### src/rtl/set_time_12_24.sv
// Time-entry editor: loads the 24h time, lets the user step hours/minutes/seconds
// in 12h or 24h display format, and commits the 24h result through a valid/ack handshake.
module set_time_12_24 (
    input  logic        clk,
    input  logic        reset,
    input  logic        mod12_24,
    input  logic [16:0] cur_time,
    input  logic        btn_edit,
    input  logic        btn_next,
    input  logic        btn_up,
    input  logic        btn_down,
    input  logic        set_ack,
    output logic        editing,
    output logic [1:0]  field,
    output logic [16:0] edit_disp_time,
    output logic        led0,
    output logic [16:0] set_time,
    output logic        set_valid
);

    typedef enum logic [2:0] {
        ST_IDLE     = 3'd0,
        ST_EDIT_HR  = 3'd1,
        ST_EDIT_MIN = 3'd2,
        ST_EDIT_SEC = 3'd3,
        ST_COMMIT   = 3'd4
    } state_t;

    // Returns {pm, hour 1..12} for a 24h hour 0..23.
    function automatic logic [5:0] to_12h(input logic [4:0] h24);
        logic [5:0] r;
        if (h24 == 5'd0) begin
            r = {1'b0, 5'd12};
        end else if (h24 < 5'd12) begin
            r = {1'b0, h24};
        end else if (h24 == 5'd12) begin
            r = {1'b1, 5'd12};
        end else begin
            r = {1'b1, h24 - 5'd12};
        end
        return r;
    endfunction

    function automatic logic [4:0] to_24h(input logic pm, input logic [4:0] h12);
        logic [4:0] r;
        if (!pm) begin
            r = (h12 == 5'd12) ? 5'd0 : h12;
        end else begin
            r = (h12 == 5'd12) ? 5'd12 : h12 + 5'd12;
        end
        return r;
    endfunction

    function automatic logic [5:0] step_60(input logic [5:0] v, input logic up);
        logic [5:0] r;
        if (up) begin
            r = (v == 6'd59) ? 6'd0 : v + 6'd1;
        end else begin
            r = (v == 6'd0) ? 6'd59 : v - 6'd1;
        end
        return r;
    endfunction

    // Returns {pm, hour}; in 12h mode the meridiem flips across the 11/12 boundary.
    function automatic logic [5:0] step_hr(input logic mode12, input logic pm,
                                           input logic [4:0] h, input logic up);
        logic [5:0] r;
        if (!mode12) begin
            if (up) begin
                r = {pm, (h == 5'd23) ? 5'd0 : h + 5'd1};
            end else begin
                r = {pm, (h == 5'd0) ? 5'd23 : h - 5'd1};
            end
        end else if (up) begin
            if (h == 5'd11) begin
                r = {~pm, 5'd12};
            end else if (h == 5'd12) begin
                r = {pm, 5'd1};
            end else begin
                r = {pm, h + 5'd1};
            end
        end else begin
            if (h == 5'd12) begin
                r = {~pm, 5'd11};
            end else if (h == 5'd1) begin
                r = {pm, 5'd12};
            end else begin
                r = {pm, h - 5'd1};
            end
        end
        return r;
    endfunction

    state_t      state_r, state_s;
    logic        mode_r, mode_s;
    logic        pm_r, pm_s;
    logic [4:0]  hr_r, hr_s;
    logic [5:0]  min_r, min_s;
    logic [5:0]  sec_r, sec_s;
    logic [16:0] set_time_s;
    logic        set_valid_s;
    logic        editing_s;
    logic [1:0]  field_s;
    logic        inc_s, dec_s;
    logic [4:0]  hr_ld_s;
    logic [5:0]  min_ld_s, sec_ld_s;
    logic [5:0]  hr_ld12_s;
    logic [4:0]  commit_hr_s;

    assign inc_s       = btn_up & ~btn_down;
    assign dec_s       = btn_down & ~btn_up;
    assign hr_ld_s     = (cur_time[16:12] > 5'd23) ? 5'd0 : cur_time[16:12];
    assign min_ld_s    = (cur_time[11:6] > 6'd59) ? 6'd0 : cur_time[11:6];
    assign sec_ld_s    = (cur_time[5:0] > 6'd59) ? 6'd0 : cur_time[5:0];
    assign hr_ld12_s   = to_12h(hr_ld_s);
    assign commit_hr_s = mode_r ? to_24h(pm_r, hr_r) : hr_r;

    // Next-state and next-output computation with edit > next > up/down priority.
    always_comb begin
        state_s     = state_r;
        mode_s      = mode_r;
        pm_s        = pm_r;
        hr_s        = hr_r;
        min_s       = min_r;
        sec_s       = sec_r;
        set_time_s  = set_time;
        set_valid_s = set_valid;
        case (state_r)
            ST_IDLE: begin
                set_valid_s = 1'b0;
                if (btn_edit) begin
                    state_s = ST_EDIT_HR;
                    mode_s  = mod12_24;
                    min_s   = min_ld_s;
                    sec_s   = sec_ld_s;
                    if (mod12_24) begin
                        {pm_s, hr_s} = hr_ld12_s;
                    end else begin
                        pm_s = 1'b0;
                        hr_s = hr_ld_s;
                    end
                end else begin
                    state_s = ST_IDLE;
                end
            end
            ST_EDIT_HR: begin
                if (btn_edit) begin
                    state_s = ST_IDLE;
                end else if (btn_next) begin
                    state_s = ST_EDIT_MIN;
                end else if (inc_s || dec_s) begin
                    {pm_s, hr_s} = step_hr(mode_r, pm_r, hr_r, inc_s);
                end else begin
                    state_s = ST_EDIT_HR;
                end
            end
            ST_EDIT_MIN: begin
                if (btn_edit) begin
                    state_s = ST_IDLE;
                end else if (btn_next) begin
                    state_s = ST_EDIT_SEC;
                end else if (inc_s || dec_s) begin
                    min_s = step_60(min_r, inc_s);
                end else begin
                    state_s = ST_EDIT_MIN;
                end
            end
            ST_EDIT_SEC: begin
                if (btn_edit) begin
                    state_s = ST_IDLE;
                end else if (btn_next) begin
                    state_s     = ST_COMMIT;
                    set_time_s  = {commit_hr_s, min_r, sec_r};
                    set_valid_s = 1'b1;
                end else if (inc_s || dec_s) begin
                    sec_s = step_60(sec_r, inc_s);
                end else begin
                    state_s = ST_EDIT_SEC;
                end
            end
            ST_COMMIT: begin
                if (set_ack) begin
                    state_s     = ST_IDLE;
                    set_valid_s = 1'b0;
                end else begin
                    state_s = ST_COMMIT;
                end
            end
            default: begin
                state_s     = ST_IDLE;
                set_valid_s = 1'b0;
            end
        endcase

        case (state_s)
            ST_EDIT_HR:  begin editing_s = 1'b1; field_s = 2'd1; end
            ST_EDIT_MIN: begin editing_s = 1'b1; field_s = 2'd2; end
            ST_EDIT_SEC: begin editing_s = 1'b1; field_s = 2'd3; end
            default:     begin editing_s = 1'b0; field_s = 2'd0; end
        endcase
    end

    // State, working fields and registered outputs.
    always_ff @(posedge clk or negedge reset) begin
        if (!reset) begin
            state_r        <= ST_IDLE;
            mode_r         <= 1'b0;
            pm_r           <= 1'b0;
            hr_r           <= 5'd0;
            min_r          <= 6'd0;
            sec_r          <= 6'd0;
            editing        <= 1'b0;
            field          <= 2'd0;
            edit_disp_time <= 17'd0;
            led0           <= 1'b0;
            set_time       <= 17'd0;
            set_valid      <= 1'b0;
        end else begin
            state_r        <= state_s;
            mode_r         <= mode_s;
            pm_r           <= pm_s;
            hr_r           <= hr_s;
            min_r          <= min_s;
            sec_r          <= sec_s;
            editing        <= editing_s;
            field          <= field_s;
            edit_disp_time <= editing_s ? {hr_s, min_s, sec_s} : 17'd0;
            led0           <= editing_s & mode_s & pm_s;
            set_time       <= set_time_s;
            set_valid      <= set_valid_s;
        end
    end

endmodule

### config.mk
export PLATFORM = asap7
export DESIGN_NAME = set_time_12_24
export DESIGN_NICKNAME = d
export VERILOG_FILES = /design/src/rtl/set_time_12_24.sv
export SDC_FILE = /design/constraint.sdc
export NUM_CORES = 1
export LEC_CHECK = 0
export BUFFER_PORTS_ARGS = -buffer_cell BUFx4_ASAP7_75t_R
export CORE_ASPECT_RATIO = 1.5
export CORE_MARGIN = 1.2
export CORE_UTILIZATION = 50
export CORNER = BC
export CTS_BUF_LIST = BUFx16f_ASAP7_75t_R
export DETAILED_ROUTE_END_ITERATION = 8
export GPL_TIMING_DRIVEN = 0
export PLACE_DENSITY = 0.73
export SYNTH_ARGS = -nofsm -noshare
export SYNTH_HDL_FRONTEND = slang
export SYNTH_SLANG_ARGS = --single-unit
### constraint.sdc
# times in ps, capacitances in fF
create_clock -name clk -period 280 [get_ports clk]
set_input_delay 28 -clock clk [delete_from_list [all_inputs] [get_ports clk]]
set_output_delay 28 -clock clk [all_outputs]
set_load 5 [all_outputs]
After elaboration in Yosys (flattened, before gate mapping)
Cells that the tools add are included.

Add/subtract/negate cells: 8. Equal/unequal tests: 17. Order comparisons: 4. Reduce and logical (&&, ||, !) cells: 10. Bitwise gates (word level): 9. Muxes and demuxes: 68.

Operators with widths (number): two-way mux 6 bit (22); two-way mux 5 bit (16); two-way mux 3 bit (10); one-hot mux 6 bit (2 select lines) (2); two-way mux 17 bit (1); == test 5 x 4 -> 1 bit (second input constant) (3); one-hot mux 3 bit (5 select lines) (1); adder 6 x 1 -> 6 bit (second input constant) (2); == test 3 x 2 -> 1 bit (second input constant) (4); == test 6 bit (second input constant) (2); greater-than comparator 6 bit (second input constant) (2); logical NOT 6 bit (2); two-way mux 1 bit (12); subtractor 6 x 1 -> 6 bit (second input constant) (2); logical NOT 5 bit (2); one-hot mux 5 bit (2 select lines) (1); == test 3 x 1 -> 1 bit (second input constant) (2); inequality test 2 bit (second input constant) (3); one-hot mux 2 bit (3 select lines) (1); adder 5 x 1 -> 5 bit (second input constant) (1); adder 5 x 4 -> 5 bit (second input constant) (1); == test 5 x 1 -> 1 bit (second input constant) (1); == test 5 bit (second input constant) (1); greater-than comparator 5 bit (second input constant) (1); 14 further kinds (21).

Logic and storage cells: 128. Bits in registers: 61.

Depth between registers and ports, before layout
Gate-level depths: netlist of the first run.

Word-level depth: 12. Gate-level depth with buffers: 8. Gate-level depth less buffers: 6.

Worst setup path before layout of the first run
Ideal clock, no wire load.

Kind: reg-to-reg. Start point: register field[0] (netlist name). End point: register edit_disp_time[10]. Stages on the path, launching flop included: 8. Required time: 265.4 ps. Period minus slack after synthesis: 202.8 ps. Arrival time: 188.2 ps. Slack: 77.2 ps. Library setup time: 14.6 ps. Buffers on the path: 3. Path through: DFFASRHQNx1 > BUFx3 > NAND2x1 > OA21x2 > AND3x1 > BUFx2 > BUFx2 > AND2x2.

RTL lines: to (signal assigned) (line 227) `edit_disp_time <= editing_s ? {hr_s, min_s, sec_s} : 17'd0;`; to (decl) (line 15) `output logic [16:0] edit_disp_time,`.

==> results of run 1 <==
## cells by family after synthesis
kind of cell,share of synthesized area (%)
flops,39.43
simple gates,26.56
buf+inv,9.743
xor+xnor,4.550
other cells,0.07712
compound gates,19.64
## how the worst min path moves through the flow
stage,slack [ps],endpoint,start
2_1_floorplan,11,edit_disp_time[0],reset
3_3_place_gp,48,set_time[14],set_time[14]
3_5_place_dp,48,set_valid,set_valid
4_1_cts,10,led0,reset
5_1_grt,11,led0,reset
6_report,9,set_time[14],reset
## cell type report
type | count | area, um2 | area share (%)
clock inverters | 7 | 0.4374 | 0.6125
tie cells | 59 | 2.581 | 3.614
plain buffers | 29 | 2.624 | 3.675
clock buffers | 9 | 2.887 | 4.042
flip-flops and latches | 59 | 22.37 | 31.32
well taps | 94 | 2.741 | 3.838
repair buffers | 60 | 6.094 | 8.534
inverters | 66 | 2.901 | 4.063
multi-input cells | 275 | 28.78 | 40.30
## worst max-delay path, cell delays in order, from the launching register on
cell and delay, ps:
DFFASRHQNx1 49, BUFx3 26, NAND2x1 23, OA21x2 21, AND3x1 17, BUFx2 23
BUFx2 28, AND2x2 19
## state kept, by name (all words and copies together) (netlist names)
register / flops
pm_r: 1
sec_r: 6
mode_r: 1
led0: 1
editing: 1
min_r: 6
field: 1
hr_r: 5
edit_disp_time: 17
state_r: 2
set_time: 17
set_valid: 1
## metal layers
| layer | share of wire [%] | GRT usage (%) | up-vias |
|---|---|---|---|
| M7 | 0 | 0 | - |
| M6 | 0 | 0 | 0 |
| M5 | 3.7 | 3.072 | 0 |
| M4 | 6.5 | 1.805 | 49 |
| M3 | 57 | 20.06 | 262 |
| M2 | 32 | 16.98 | 2382 |
| M1 | - | - | 1654 |
## where the power goes
group	total, W	switching [W]	internal, W	leakage [nW]
Sequential	0.000499	0.0000539	0.000445	6.62
Clock	0.000455	0.000156	0.000300	3.20
Combinational	0.000986	0.000508	0.000478	29.0
Total	0.00194	0.000717	0.00122	38.8
## stage by stage
stage	setup WS (ps)	cell area, um2	hold slack (ps)
finish	53.12	71.41	8.785
global route	45.90	71.41	10.81
CTS	55.04	71.34	10.39
detailed placement	57.00	68.02	48.39
global placement	59.38	68.02	47.93
floorplan	77.16	59.25	11.10
## layout by cell type (no fill, tap or decap), types with 3 or more instances in the layout
cell type,n
BUFx3,11
OR2x2,5
BUFx6f,3
XNOR2x2,12
AO21x1,28
BUFx2,13
DFFASRHQNx1,59
AND4x1,13
NAND2x1,33
INVx1,67
XOR2x2,3
AO222x2,3
OA21x2,27
TIEHIx1,59
OAI21x1,3
OA211x2,9
AO221x1,6
BUFx4f,3
AND2x2,30
AND5x1,3
AOI21x1,4
NOR2x1,21
OR3x1,16
BUFx4,59
OR4x1,7
AND3x1,21
AO32x1,9
INVx2,3
BUFx16f,9
==> impl_metrics.ini, run 1 <==
[sta]
finalClockSkew_ps = 2.953
fin_crit_ps = 226.9
relSlewSlack_pct = 47.83
fmax_ghz = 4.408
tns_ps = 0
post-route-period-util_pct = 81.03
tightest_slew_ps = 166.9
hold_violations = 0
drv_slew = 0
setup_viol = 0
rsz0062_at_grt = no

[grt]
grt_pass1_vias = 4010
grt_pass1_wl_um = 1934
grt_usage_pct = 8.735
grt_max_degree = 60
overflow = 0

[worst_setup_path]
worstPathMaxFanout = 10
startpoint = field[0]
crit_arrival_ps = 250
critical_path.endpoint = edit_disp_time[15]
cp-end-kind = flop
r2r-end = edit_disp_time[15]
cp-start-kind = flop
ff2ff_setup_slack_ps = 53
required_ps = 303
reg2reg_from = field[0]
reg2reg_depth = 7
critPathKind = reg -> reg

[detailed_routing]
wirelength_um = 1209
drt-m2-wl_um = 392
wl_per_cell_um = 1.837
ant_nets = 0
via_per_inst = 6.606
drc = 0
wl_m3_um = 693
route.m4.wl_um = 78
dr.pass1.iters = 4
vias = 4347
drt_iter0_drc = 127

[die]
coreArea_um2 = 109.6
ioPinCount = 64
die_x_um = 11.10
die_h_um = 15.44
die_area_um2 = 171.4
initial_core_util_pct = 51.73
placementRows = 47

[logic_synthesis]
synth_top_area_share_pct = 39.43
syn_inst = 430
ys_ff_latch = 59
ys.warnings.count = 1
ys_top_cells_by_count = 65 x INVx1, 59 x DFFASRHQNx1, 33 x NAND2x1, 30 x AND2x2, 28 x AO21x1
ys_async_sr_fraction_pct = 100.0
syn_area_um2 = 56.72
yosys.area.top_type = DFFASRHQNx1
ys.flop_type = DFFASRHQNx1
yosys-top-cells-area = DFFASRHQNx1 39%, NAND2x1 5.1%, INVx1 5.0%
yosysMostFrequentCell = INVx1
syn_area_per_cell_um2 = 0.1319
ys_types = 46
ys_seq_area_share_pct = 39.43

[finish]
num-nets-final = 584
syn_to_final_growth_pct = 25.91
fin_cells = 658
fin_util_pct = 65.13
drive_above_1_share_pct = 37.06
fill_cells = 620
n_antenna_cell = 0

[clocking]
cts_num_sinks = 59
hold_buffers = 0
cts-resized-gates = 0
cts.clk_slew.worst_paths_ps = 8
htree_levels = 3
cts.path.max_buffers = 2
cts_tree = built
post-cts-setup-buffers = 0
cts_inserted_buffers = 9
clk_latency_ps = 38
cts_root_buf = BUFx16f

[placed_design]
gp_congestion = 0.5732
port_buffers = 59
numPlacedInstances = 641
post-dp-hpwl_um = 939.2

[hold_path]
hp-class = in -> async

[pwr]
total_power_w = 0.001940
pwr_density_cell_nw_per_um2 = 27160
ir_worst_vdd_mv = 6.294
leakage_nw = 38.83

[flow_run]
drv_cap = 0

[outcome]
status = completed
Power figures use the tool's default switching activity.
==> run 2, diff against run 1 <==
- PLACE_DENSITY: 0.73 -> 0.75
- clock period: 280 -> 203 ps (I/O delays scaled with it)
==> run 2 against run 1 <==
Net effect: clock-buffer cell count is the same; routed wire length grew 4.1%; flip-flop and latch count is the same; global-route usage grew 0.34 points; final cell count grew 2.7%; highest routed layer unchanged; clock skew shrank 0.48 ps; hold slack lost 6.3 ps; die area is the same; critical endpoint is now edit_disp_time[14]; cell area grew 3.2%; critical path depth is the same.
==> impl_metrics.ini, run 2 (same netlist as run 1, synthesis figures left out) <==
[outcome]
status = completed

[detailed_routing]
via_per_inst = 6.578
vias = 4447
drt_iter0_drc = 198
drc = 0
wl_per_cell_um = 1.861
wl_m3_um = 727
wirelength_um = 1258
drt-m2-wl_um = 389
dr.pass1.iters = 4
route.m4.wl_um = 94
ant_nets = 0

[worst_setup_path]
startpoint = hr_r[0]
reg2reg_from = hr_r[0]
required_ps = 235
worstPathMaxFanout = 5
cp_top_family = compound AO/OA/AOI/OAI gates
cpPeakStageDelay_ps = 45
cpMaxStageDelayCell = DFFASRHQNx1
crit_chain = BUFx6f, AND2x4, XNOR2x2, AO222x2, AO31x2, AO222x2, AND2x4
cp-start-kind = flop
crit_arrival_ps = 235
crit_buf_inv = 1
cp-end-kind = flop
critPathKind = reg -> reg

[sta]
post-route-period-util_pct = 99.99
setup_viol = 0
fin_crit_ps = 203.0
relSlewSlack_pct = 45.93
layout_setup_ws_ps = 0.02251
drv_slew = 0
holdWs_ps = 2.470
finalClockSkew_ps = 2.475
fmax_ghz = 4.927
hold_violations = 0
tightest_slew_ps = 173.0
tns_ps = 0
rsz0062_at_grt = yes

[pwr]
pwr_density_cell_nw_per_um2 = 37560
ir_worst_vdd_mv = 10.11
leakage_nw = 41.46

[clocking]
cts_root_buf = BUFx16f
htree_levels = 3
cts_inserted_buffers = 9
cts.clk_slew.worst_paths_ps = 8
cts_tree = built
cts.path.max_buffers = 2
cts_num_sinks = 59
clk_latency_ps = 37

[die]
ioPinCount = 64
initial_core_util_pct = 51.73
placementRows = 47
die_h_um = 15.44
die_area_um2 = 171.4
die_x_um = 11.10
coreArea_um2 = 109.6

[finish]
reg_top3 = edit_disp_time x17, set_time x17
syn_to_final_growth_pct = 29.97
num-nets-final = 602
final_common_cell = INVx1
most-common-layout-cells = 64 x INVx1, 59 x DFFASRHQNx1, 59 x TIEHIx1, 59 x BUFx4, 30 x NAND2x1
drive_above_1_share_pct = 40.55
n_antenna_cell = 0

[grt]
grt_max_degree = 60
overflow = 0
grt_pass1_vias = 4223
grt_usage_pct = 9.079
grt_pass1_wl_um = 2023

[hold_path]
hp-class = in -> async

[placed_design]
port_buffers = 59
post-dp-hpwl_um = 941.3
pre_cts_slack_ps = -19.14
gp_congestion = 0.5766

[flow_run]
drv_cap = 0
[run 2: where the power goes]
part,total (W),switching (W),internal [W]
clock network,0.000625,0.000212,0.000413
logic,0.00146,0.000729,0.000728
registers,0.000687,0.0000740,0.000613
total,0.00277,0.00102,0.00175
[run 2: path summary, 6_finish.rpt]
check                                endpoint  slack, ps  depth (start not counted)
max reg2reg                edit_disp_time[14]       0.02                          7
min reg2reg                      set_time[14]         48                          2
max                        edit_disp_time[14]       0.02                          7
max in group asynchronous  edit_disp_time[12]        145                          2
min in group clk                   state_r[2]          6                          3
min                                      led0          2                          2
[run 2: repair_timing]
item | in CTS | in global routing
gates cloned | 1 | 0
endpoints found under the setup margin | 33 | 28
setup buffers | 8 | 9
gates resized for setup | 12 | 11
hold endpoints to repair | 0 | 9
hold buffers | 0 | 1
pin swaps | 2 | 5
[run 2: area by class of cell]
| cell class | count | area, um2 |
|---|---|---|
| buffer | 29 | 3.018 |
| clock buffer | 9 | 2.887 |
| clock inverter | 7 | 0.4374 |
| fill | 620 | 35.93 |
| inverter | 66 | 2.931 |
| multi-input combinational | 275 | 29.10 |
| sequential | 59 | 22.37 |
| tap | 94 | 2.741 |
| tie | 59 | 2.581 |
| timing repair buffer | 78 | 7.655 |
[run 2: metal layers]
metal / part of all wire (%) / global-route usage, % / vias up
M1: - / - / 1689
M2: 31 / 17.40 / 2426
M3: 58 / 21.05 / 281
M4: 7.5 / 2.086 / 51
M5: 3.7 / 2.978 / 0
M6: 0 / 0 / 0
M7: 0 / 0 / -
[run 2: worst reg2reg max path: cells and delay by family (launching register included)]
kind / cells / stage delay (ps)
xor+xnor: 1 / 26
simple gates: 2 / 32
buf+inv: 1 / 18
flops: 1 / 45
compound gates: 3 / 78
[run 2: metrics by stage]
step	util [%]	total power, W	instance area (um2)	instances
2_1_floorplan	-	0.001740	59.25	488
3_3_place_gp	62.03	0.002041	68.02	641
3_5_place_dp	62.03	0.002051	68.02	641
4_1_cts	66.14	0.002726	72.52	666
5_1_grt	67.23	0.002844	73.72	676
6_report	67.23	0.002769	73.72	676
